## src/rtl/get_4_isog_input_loader.sv

```systemverilog
`default_nettype none
// ----------------------------------------------------------------------------
// get_4_isog_input_loader : word-serial loader for X4_0/X4_1/Z4_0/Z4_1, then
// kicks the get_4_isog controller and reports done.
// Option macro: GET_4_ISOG_LOADER_CHECKSUM_EN (adds XOR checksum output).
// Revision 1.0
// ----------------------------------------------------------------------------
module get_4_isog_input_loader #(
  parameter  int RADIX      = 32,
  parameter  int WIDTH_REAL = 14,
  localparam int ADDR_W     = $clog2(WIDTH_REAL)
) (
  input  logic              clk,
  input  logic              rst,
  input  logic              start,
  output logic              busy,
  output logic              done,
  output logic              error,
  input  logic              in_valid,
  output logic              in_ready,
  input  logic [RADIX-1:0]  in_data,
  input  logic              in_last,
  output logic              mem_X4_0_wr_en,
  output logic              mem_X4_1_wr_en,
  output logic              mem_Z4_0_wr_en,
  output logic              mem_Z4_1_wr_en,
  output logic [ADDR_W-1:0] mem_wr_addr,
  output logic [RADIX-1:0]  mem_din,
  output logic              ctrl_start,
`ifdef GET_4_ISOG_LOADER_CHECKSUM_EN
  output logic [RADIX-1:0]  checksum,
`endif
  input  logic              ctrl_done
);

  typedef enum logic [2:0] {
    S_IDLE = 3'd0,
    S_LOAD = 3'd1,
    S_KICK = 3'd2,
    S_WAIT = 3'd3,
    S_FIN  = 3'd4
  } state_t;

  localparam logic [ADDR_W-1:0] LAST_WORD = ADDR_W'(WIDTH_REAL - 1);

  state_t            state;
  logic [ADDR_W-1:0] word_cnt;
  logic [1:0]        sel;
  logic [3:0]        wr_en;
  logic              accept;
  logic              final_beat;

  assign accept     = in_valid & in_ready;
  assign final_beat = (sel == 2'd3) && (word_cnt == LAST_WORD);

  assign mem_X4_0_wr_en = wr_en[0];
  assign mem_X4_1_wr_en = wr_en[1];
  assign mem_Z4_0_wr_en = wr_en[2];
  assign mem_Z4_1_wr_en = wr_en[3];

  always_ff @(posedge clk) begin
    if (rst) begin
      state       <= S_IDLE;
      busy        <= 1'b0;
      done        <= 1'b0;
      error       <= 1'b0;
      in_ready    <= 1'b0;
      wr_en       <= '0;
      mem_wr_addr <= '0;
      mem_din     <= '0;
      ctrl_start  <= 1'b0;
      word_cnt    <= '0;
      sel         <= 2'd0;
`ifdef GET_4_ISOG_LOADER_CHECKSUM_EN
      checksum    <= '0;
`endif
    end else begin
      wr_en      <= '0;
      ctrl_start <= 1'b0;
      done       <= 1'b0;
      case (state)
        S_IDLE: begin
          if (start) begin
            state    <= S_LOAD;
            busy     <= 1'b1;
            in_ready <= 1'b1;
            error    <= 1'b0;
            word_cnt <= '0;
            sel      <= 2'd0;
`ifdef GET_4_ISOG_LOADER_CHECKSUM_EN
            checksum <= '0;
`endif
          end
        end
        S_LOAD: begin
          if (accept) begin
            wr_en[sel]  <= 1'b1;
            mem_wr_addr <= word_cnt;
            mem_din     <= in_data;
`ifdef GET_4_ISOG_LOADER_CHECKSUM_EN
            checksum    <= checksum ^ in_data;
`endif
            // Framing errors are flagged but never abort the load.
            if (final_beat) begin
              if (!in_last) error <= 1'b1;
              in_ready <= 1'b0;
              state    <= S_KICK;
            end else begin
              if (in_last) error <= 1'b1;
              if (word_cnt == LAST_WORD) begin
                word_cnt <= '0;
                sel      <= sel + 2'd1;
              end else begin
                word_cnt <= word_cnt + ADDR_W'(1);
              end
            end
          end
        end
        // KICK lets the final strobe land before the controller starts.
        S_KICK: begin
          ctrl_start <= 1'b1;
          state      <= S_WAIT;
        end
        S_WAIT: begin
          if (ctrl_done) begin
            done  <= 1'b1;
            state <= S_FIN;
          end
        end
        S_FIN: begin
          busy  <= 1'b0;
          state <= S_IDLE;
        end
        default: state <= S_IDLE;
      endcase
    end
  end

endmodule
`default_nettype wire
```

## config.mk

```make
export PLATFORM = asap7
export DESIGN_NAME = get_4_isog_input_loader
export DESIGN_NICKNAME = d
export VERILOG_FILES = /design/src/rtl/get_4_isog_input_loader.sv
export SDC_FILE = /design/constraint.sdc
export NUM_CORES = 1
export LEC_CHECK = 0
export ABC_CLOCK_PERIOD_IN_PS = 200
export BUFFER_PORTS_ARGS = -buffer_cell BUFx3_ASAP7_75t_R
export CAP_MARGIN = 25
export CORE_MARGIN = 3
export CORE_UTILIZATION = 52
export CORNER = BC
export CTS_CLUSTER_DIAMETER = 8
export DETAILED_ROUTE_END_ITERATION = 12
export GPL_TIMING_DRIVEN = 0
export PLACE_DENSITY = 0.85
export SYNTH_ARGS = -nofsm -noshare
export SYNTH_HDL_FRONTEND = slang
export SYNTH_SLANG_ARGS = --single-unit
```

## constraint.sdc

```tcl
# times in ps, capacitances in fF
create_clock -name clk -period 200 [get_ports clk]
set_clock_uncertainty 5 [all_clocks]
set_input_delay 10 -clock clk [delete_from_list [all_inputs] [get_ports clk]]
set_output_delay 10 -clock clk [all_outputs]
set_load 10 [all_outputs]
```

# ---- Word-level counts from Yosys, hierarchy flattened
# Index checks and enable logic that the tools add are counted.
dict set report totals {
  regBits 54
  latch_bits 0
  ramBits 0
  rom_bits 0
  input_bits 38
  output_inout_bits 45
  wordCells 77
  n_memories 0
}
dict set report op_classes {
  add_sub_neg 2
  n_mul 0
  n_div 0
  magnitude_cmp 2
  eq_ne 14
  shifts 0
  muxes 30
  bitwise 4
  n_reduce_logical 14
}
# cell count
set ops {}
lappend ops {{2-to-1 mux 4 bit} 4}
lappend ops {{2-to-1 mux 3 bit} 4}
lappend ops {{!= test 2 bit, second input constant} 6}
lappend ops {{case mux 3 bit (4 select lines)} 1}
lappend ops {{AND reduction 4 bit} 3}
lappend ops {{2-to-1 mux 1 bit} 11}
lappend ops {{AND reduction 5 bit} 2}
lappend ops {{2-to-1 mux 2 bit} 4}
lappend ops {{case mux 4 bit (2 select lines)} 1}
lappend ops {{equality test 3 x 2 -> 1 bit, second input constant} 2}
lappend ops {{!= test 3 bit, second input constant} 2}
lappend ops {{case mux 1 bit (2 select lines)} 3}
lappend ops {{adder 4 x 1 -> 4 bit, second input constant} 1}
lappend ops {{equality test 4 bit, second input constant} 1}
lappend ops {{case mux 2 bit (2 select lines)} 1}
lappend ops {{AND reduction 2 bit} 2}
lappend ops {{nonzero test 2 bit} 2}
lappend ops {{equality test 3 x 1 -> 1 bit, second input constant} 1}
lappend ops {{equality test 3 bit, second input constant} 1}
lappend ops {{logical NOT 3 bit} 1}
lappend ops {{less-than comparator 2 x 3 -> 1 bit, second input constant} 1}
lappend ops {{inverter 1 bit} 3}
lappend ops {{OR reduction 3 bit} 1}
lappend ops {{adder 2 x 1 -> 2 bit, second input constant} 1}
lappend ops {{6 further kinds} 7}

# ---- Logic depth before layout (Yosys ltp)
# Gate-level depths: netlist (run 1).
dict set report logic_depth {
  word_depth 5
  ltp_mapped 7
  ltp_nobuf 5
}

# ---- Least setup slack after synthesis (run 1)
# OpenSTA, ideal clock, no wires.
dict set report synth_path {
  path_kind {reg-to-reg}
  start {register in_ready}
  end {register wr_en[0]}
  setup_time_ps 15.3
  t_arrival_ps 176.4
  required_time_ps 179.7
  slack_ps 3.2
  stages_incl_launch_ff 6
  n_path_buf 1
  synth_period_minus_slack_ps 196.8
  path_cell_list {DFFHQNx1 > INVx1 > AND3x1 > BUFx2 > AND2x2 > AND3x1}
}
dict set report synth_via {
  elab_chain_len 3
}
# element line
set synth_lines {}
lappend synth_lines {{from (decl)} 20} ;# output logic in_ready,
lappend synth_lines {{from (signal assigned)} 67} ;# in_ready <= 1'b0;
lappend synth_lines {{from (signal assigned)} 86} ;# in_ready <= 1'b1;
lappend synth_lines {{from (signal assigned)} 106} ;# in_ready <= 1'b0;
lappend synth_lines {{bitwise AND 1 bit} 53} ;# assign accept = in_valid & in_ready;
lappend synth_lines {{inverter 1 bit (no line)} --}
lappend synth_lines {{OR reduction 3 bit (no line)} --}
lappend synth_lines {{to (signal assigned)} 68} ;# wr_en <= '0;
lappend synth_lines {{to (signal assigned)} 78} ;# wr_en <= '0;
lappend synth_lines {{to (signal, indexed assignment)} 97} ;# wr_en[sel] <= 1'b1;
lappend synth_lines {{to (decl)} 49} ;# logic [3:0] wr_en;
# No other way between the ends.
# A chain may end at the register's enable or synchronous reset.

# ---- Worst setup path in the final report (run 1)
dict set report layout_path {
  start {register state[2]}
  end {register wr_en[3]}
}
dict set report layout_via {
  elab_chain_len 3
}
# element line
set layout_lines {}
lappend layout_lines {{from (decl)} 46} ;# state_t state;
lappend layout_lines {{from (signal assigned)} 63} ;# state <= S_IDLE;
lappend layout_lines {{from (signal assigned)} 84} ;# state <= S_LOAD;
lappend layout_lines {{from (signal assigned)} 107} ;# state <= S_KICK;
lappend layout_lines {{equality test 3 x 1 -> 1 bit} 81} ;# case (state)
lappend layout_lines {{inverter 1 bit (no line)} --}
lappend layout_lines {{OR reduction 3 bit (no line)} --}
# No other way between the ends.

==> impl_metrics.env, run 1 <==
export IMPL_crit_top_cell="BUFx6f"
export IMPL_crit_required_ps=231
export IMPL_core_sq_um=63.4
export IMPL_cp_data_arrival_time_ps=229
export IMPL_dp_hpwl_microns=673
export IMPL_tns_ps=0
export IMPL_synthesis_area_sq_um=34.4
export IMPL_finalNetCount=436
export IMPL_path_max_fanout=8
export IMPL_rsz0062_at_grt="true"
export IMPL_critPathLaunchType="flop"
export IMPL_ys_warn_count=1
export IMPL_criticalPathCategory="reg -> reg"
export IMPL_relSlewSlack_pct=87.7
export IMPL_outcome="finished clean"
export IMPL_nFillCells=310
export IMPL_vias=2769
export IMPL_hp_class="in -> reg"
export IMPL_multi_input_area_sq_um=14.3
export IMPL_postRouteAntennaNets=0
export IMPL_ys_ff_latch=54
export IMPL_synth_avg_cell_area_sq_um=0.128
export IMPL_hold_ws_ps=2.23
export IMPL_row_count=29
export IMPL_crit_start="state[2]$_SDFFE_PP0P_"
export IMPL_vias_per_cell=6.07
export IMPL_grt_pass1_vias=2635
export IMPL_place_congestion=0.506
export IMPL_die_y_microns=14.1
export IMPL_worst_pin_slew_ps=39.4
export IMPL_area_growth_pct=36.4
export IMPL_final_common_cell="BUFx3"
export IMPL_critical_path_top_delay_family="simple AND/OR/NAND/NOR gates"
export IMPL_crit_slowest_cell="DFFHQNx1"
export IMPL_insertion_delay_ps=42
export IMPL_clk_path_buf_depth=2
export IMPL_max_stage_delay_ps=43
export IMPL_wl_microns=882
export IMPL_die_area_sq_um=200
export IMPL_track_usage_pct=5.31
export IMPL_final_setup_worst_slack_ps=1.81
export IMPL_maxSlewViolCount=0
export IMPL_path_buf_inv=3
export IMPL_dpl_instance_area_sq_um=43.2
export IMPL_h_tree_depth=2
export IMPL_netlist_instances=268
export IMPL_ys_seq_area_share_pct=45.7
export IMPL_synth_fp_nets=306
export IMPL_seq_area_sq_um=15.8
export IMPL_grt_max_degree=16
export IMPL_clock_fmax_ghz=5.05
export IMPL_path_cells="BUFx6f -> NAND2x2 -> OR2x2 -> OR3x2 -> BUFx6f -> OR4x2 -> INVx2"
export IMPL_grt_remaining_overflow=0
export IMPL_peakVddDrop_mv=4.69
export IMPL_drt_pass1_iterations=4
export IMPL_diodes=0
export IMPL_die_w_microns=14.1
export IMPL_grt_pass1_wl_microns=1350
export IMPL_fin_crit_ps=198
export IMPL_hold_viol_final=0
export IMPL_ios=83
export IMPL_finalSetupViolCount=0
export IMPL_place_ws_ps=-0.164
export IMPL_remaining_drc_errors=0
export IMPL_power_per_cell_area_mw_per_mm2=17900
export IMPL_leakage_nw=34.3
export IMPL_drive_gt1_share_pct=59.3
export IMPL_cts_sinks=54
export IMPL_tritoncts="built"
export IMPL_post_route_util_pct=74.0
export IMPL_final_cell_mix="87 x BUFx3, 61 x INVx1, 53 x DFFHQNx1"
export IMPL_io_buffers=81
export IMPL_cts_clk_slew_worst_paths_ps=35
export IMPL_timing_rr_start="state[2]$_SDFFE_PP0P_"
export IMPL_stdcell_area_sq_um=46.9
export IMPL_cts_made_buffers=5
export IMPL_end_kind="flop"
export IMPL_synth_cell_types=31
export IMPL_hp_start="in_data[1]"
export IMPL_drv_cap=0
export IMPL_start_util_pct=54.3
export IMPL_cts_root_buffer="BUFx2"
export IMPL_routedWlPerCell_microns=1.93
export IMPL_dr_first_iter_drc_count=46
export IMPL_period_share_pct=99.1
==> synth_stat cells <==
cell type / count / area, sq um
BUFx6f: 6 / 0.875
AND2x2: 4 / 0.350
AO221x1: 2 / 0.292
AND5x1: 3 / 0.350
OR4x2: 1 / 0.117
AND5x2: 1 / 0.292
AND4x2: 1 / 0.117
OAI21x1: 2 / 0.233
NOR2x1: 3 / 0.262
AO21x1: 6 / 0.525
OR2x4: 5 / 0.583
OA21x2: 2 / 0.204
OR2x2: 30 / 2.62
BUFx3: 1 / 0.0875
NAND2x1: 10 / 0.875
AO33x2: 2 / 0.292
OR3x1: 6 / 0.525
OR5x1: 2 / 0.233
AND4x1: 1 / 0.102
OR4x1: 2 / 0.204
OA211x2: 37 / 4.32
INVx2: 1 / 0.0583
OR3x2: 1 / 0.102
NAND2x2: 1 / 0.146
DFFHQNx1: 54 / 15.7
AND3x1: 5 / 0.437
INVx1: 61 / 2.67
AOI21x1: 6 / 0.700
BUFx2: 10 / 0.729
XNOR2x2: 1 / 0.160
OA31x2: 1 / 0.219
==> flip-flops by register name (all words and copies together) (netlist names) <==
| signal | cells |
|---|---|
| mem_din | 32 |
| mem_wr_addr | 4 |
| word_cnt | 4 |
| wr_en | 4 |
| state | 3 |
| sel | 2 |
| busy | 1 |
| ctrl_start | 1 |
| done | 1 |
| error | 1 |
| in_ready | 1 |
==> tightest hold or removal path: cells and delay by family <==
family / cells / cell delay [ps]
buf+inv: 3 / 33
compound gates: 1 / 21
==> repair_timing <==
action,CTS,global route
gates resized for setup,1,3
pin swaps,0,11
cloned,0,1
endpoints found under the hold margin,40,0
setup buffers,0,4
hold buffers,37,0
setup endpoints to repair,3,32
==> worst paths after layout <==
| check | slack (ps) | to | cells after the start |
|---|---|---|---|
| max | 2 | wr_en[3]$_SDFF_PP0_ | 7 |
| min | 2 | mem_din[1]$_SDFFE_PP0P_ | 4 |
| max reg2reg | 2 | wr_en[3]$_SDFF_PP0_ | 7 |
| min reg2reg | 42 | error$_SDFFE_PP0P_ | 2 |
==> cells by family after synthesis <==
logic type,synth area share [%]
xor+xnor,0.466
buf+inv,12.8
simple gates,21.3
flops,45.7
compound gates,19.7
==> layer usage <==
layer	routed length, microns	share of wire, %	vias to the layer above	GRT usage (%)
M7	0	0	-	0
M6	0	0	0	0
M5	58	6.6	0	2.17
M4	110	12	47	2.61
M3	376	43	188	9.79
M2	336	38	1405	11.4
M1	-	-	1129	-
==> metrics by stage <==
step / instances / power, mW
global placement: 407 / 0.656
floorplan: 268 / 0.602
global route: 456 / 0.860
CTS: 451 / 0.835
detailed placement: 407 / 0.657
finish: 456 / 0.839
==> where the power goes <==
group          total, mW  switching, mW  internal [mW]
Sequential         0.440        0.00767          0.432
Combinational      0.223          0.120          0.103
Clock              0.176          0.127         0.0493
Total              0.839          0.254          0.584
==> final cells by class <==
type / count / share of cell area [%]
multi-input combinational: 135 / 30.4
timing repair buffer: 123 / 21.8
clock buffer: 6 / 1.02
inverter: 62 / 5.81
sequential: 54 / 33.6
buffer: 17 / 3.63
clock inverter: 1 / 0.155
tap: 58 / 3.60
(Power assumes the default switching activity.)
==> inputs of run 2 (changes only) <==
--- a/config.mk
+++ b/config.mk
@@ -15,6 +15,7 @@
 export DETAILED_ROUTE_END_ITERATION = 12
 export GPL_TIMING_DRIVEN = 0
 export PLACE_DENSITY = 0.85
+export SETUP_SLACK_MARGIN = 20.0
 export SYNTH_ARGS = -nofsm -noshare
 export SYNTH_HDL_FRONTEND = slang
 export SYNTH_SLANG_ARGS = --single-unit
==> impl_metrics.env, run 2 (synthesized netlist as in run 1, its figures left out) <==
export IMPL_end_kind="flop"
export IMPL_cts_sinks=54
export IMPL_wl_microns=950
export IMPL_largest_reg_flops=32
export IMPL_remaining_drc_errors=0
export IMPL_postRouteAntennaNets=0
export IMPL_maxSlewViolCount=0
export IMPL_place_ws_ps=1.10
export IMPL_dr_first_iter_drc_count=70
export IMPL_cts_clk_slew_worst_paths_ps=34
export IMPL_top_register="mem_din"
export IMPL_grt_remaining_overflow=0
export IMPL_area_growth_pct=43.9
export IMPL_post_route_util_pct=78.1
export IMPL_period_share_pct=95.3
export IMPL_criticalPathCategory="reg -> reg"
export IMPL_ios=83
export IMPL_die_y_microns=14.1
export IMPL_vias_per_cell=6.11
export IMPL_track_usage_pct=5.72
export IMPL_power_per_cell_area_mw_per_mm2=18600
export IMPL_crit_required_ps=237
export IMPL_die_area_sq_um=200
export IMPL_nFillCells=276
export IMPL_routedWlPerCell_microns=2.00
export IMPL_clk_path_buf_depth=2
export IMPL_hp_class="in -> reg"
export IMPL_tritoncts="built"
export IMPL_row_count=29
export IMPL_finalSetupViolCount=0
export IMPL_tns_ps=0
export IMPL_diodes=0
export IMPL_finalNetCount=455
export IMPL_rsz0062_at_grt="true"
export IMPL_clock_fmax_ghz=5.24
export IMPL_dp_hpwl_microns=676
export IMPL_final_common_cell="BUFx3"
export IMPL_path_max_fanout=6
export IMPL_core_sq_um=63.4
export IMPL_drt_pass1_iterations=4
export IMPL_drv_cap=0
export IMPL_power_uw=920
export IMPL_outcome="finished clean"
export IMPL_dp_cells=407
export IMPL_grt_pass1_wl_microns=1470
export IMPL_cts_root_buffer="BUFx2"
export IMPL_final_cell_mix="98 x BUFx3, 58 x INVx1, 54 x BUFx2"
export IMPL_start_util_pct=54.3
export IMPL_hold_viol_final=0
export IMPL_place_congestion=0.511
export IMPL_final_cells=475
export IMPL_critPathLaunchType="flop"
export IMPL_grt_pass1_vias=2800
export IMPL_cts_made_buffers=5
export IMPL_io_buffers=81
export IMPL_final_setup_worst_slack_ps=9.33
export IMPL_drive_gt1_share_pct=62.4
export IMPL_relSlewSlack_pct=87.3
export IMPL_worst_pin_slew_ps=40.6
export IMPL_grt_max_degree=16
export IMPL_leakage_nw=37.7
export IMPL_cp_data_arrival_time_ps=227
export IMPL_die_w_microns=14.1
export IMPL_vias=2902
export IMPL_h_tree_depth=2
export IMPL_insertion_delay_ps=43
export IMPL_peakVddDrop_mv=6.07
export IMPL_fin_crit_ps=191
## run 2: metrics by stage
step	hold slack, ps	area (sq um)
4_1_cts	1.65	48.8
3_3_place_gp	24.7	43.2
5_1_grt	0.975	49.5
2_1_floorplan	10.7	34.4
3_5_place_dp	24.8	43.2
6_report	1.91	49.5
## run 2: worst paths after layout
path	to	startpoint	cells past startpoint	slack, ps
worst min-delay path	state[2]$_SDFFE_PP0P_	ctrl_done	4	2
worst min register to register	error$_SDFFE_PP0P_	error$_SDFFE_PP0P_	2	43
worst max-delay path	mem_din[28]$_SDFFE_PP0P_	state[1]$_SDFFE_PP0P_	7	9
worst max register to register	mem_din[28]$_SDFFE_PP0P_	state[1]$_SDFFE_PP0P_	7	9
## run 2: worst max-delay path, cell delays in order, from the launching register on
cell and delay, ps:
DFFHQNx1 44, BUFx6f 15, NAND2x2 7, OR2x2 18
OR3x2 37, BUFx6f 20, OR2x2 16, OA211x2 25
## run 2: what timing repair did
| item | CTS | global route |
|---|---|---|
| gates resized for setup | 13 | 7 |
| setup buffers | 14 | 3 |
| pin swaps | 8 | 11 |
| hold buffers | 38 | 2 |
| gates cloned | 4 | 0 |
| hold endpoints to repair | 42 | 2 |
| setup endpoints to repair | 47 | 41 |
## run 2: area by class of cell
type / instances / area (sq um) / area share (%)
Timing Repair Buffer: 141 / 12.0 / 24.2
Buffer: 17 / 1.84 / 3.71
Tap cell: 58 / 1.69 / 3.41
Sequential cell: 54 / 15.8 / 31.8
Clock buffer: 7 / 0.875 / 1.77
Inverter: 62 / 2.77 / 5.59
Multi-Input combinational cell: 136 / 14.6 / 29.5
## run 2: per-layer routing
layer / up-vias / GRT usage, % / wire length [microns] / share of wire, %
M7: - / 0 / 0 / 0
M6: 0 / 0 / 0 / 0
M5: 0 / 2.51 / 72 / 7.6
M4: 45 / 2.95 / 130 / 14
M3: 208 / 10.6 / 419 / 44
M2: 1480 / 11.9 / 327 / 34
M1: 1169 / - / - / -
## run 2: power breakdown
group	internal [mW]	switching, mW	total [mW]
combinational	0.117	0.126	0.243
sequential	0.433	0.00789	0.440
clock	0.107	0.129	0.236
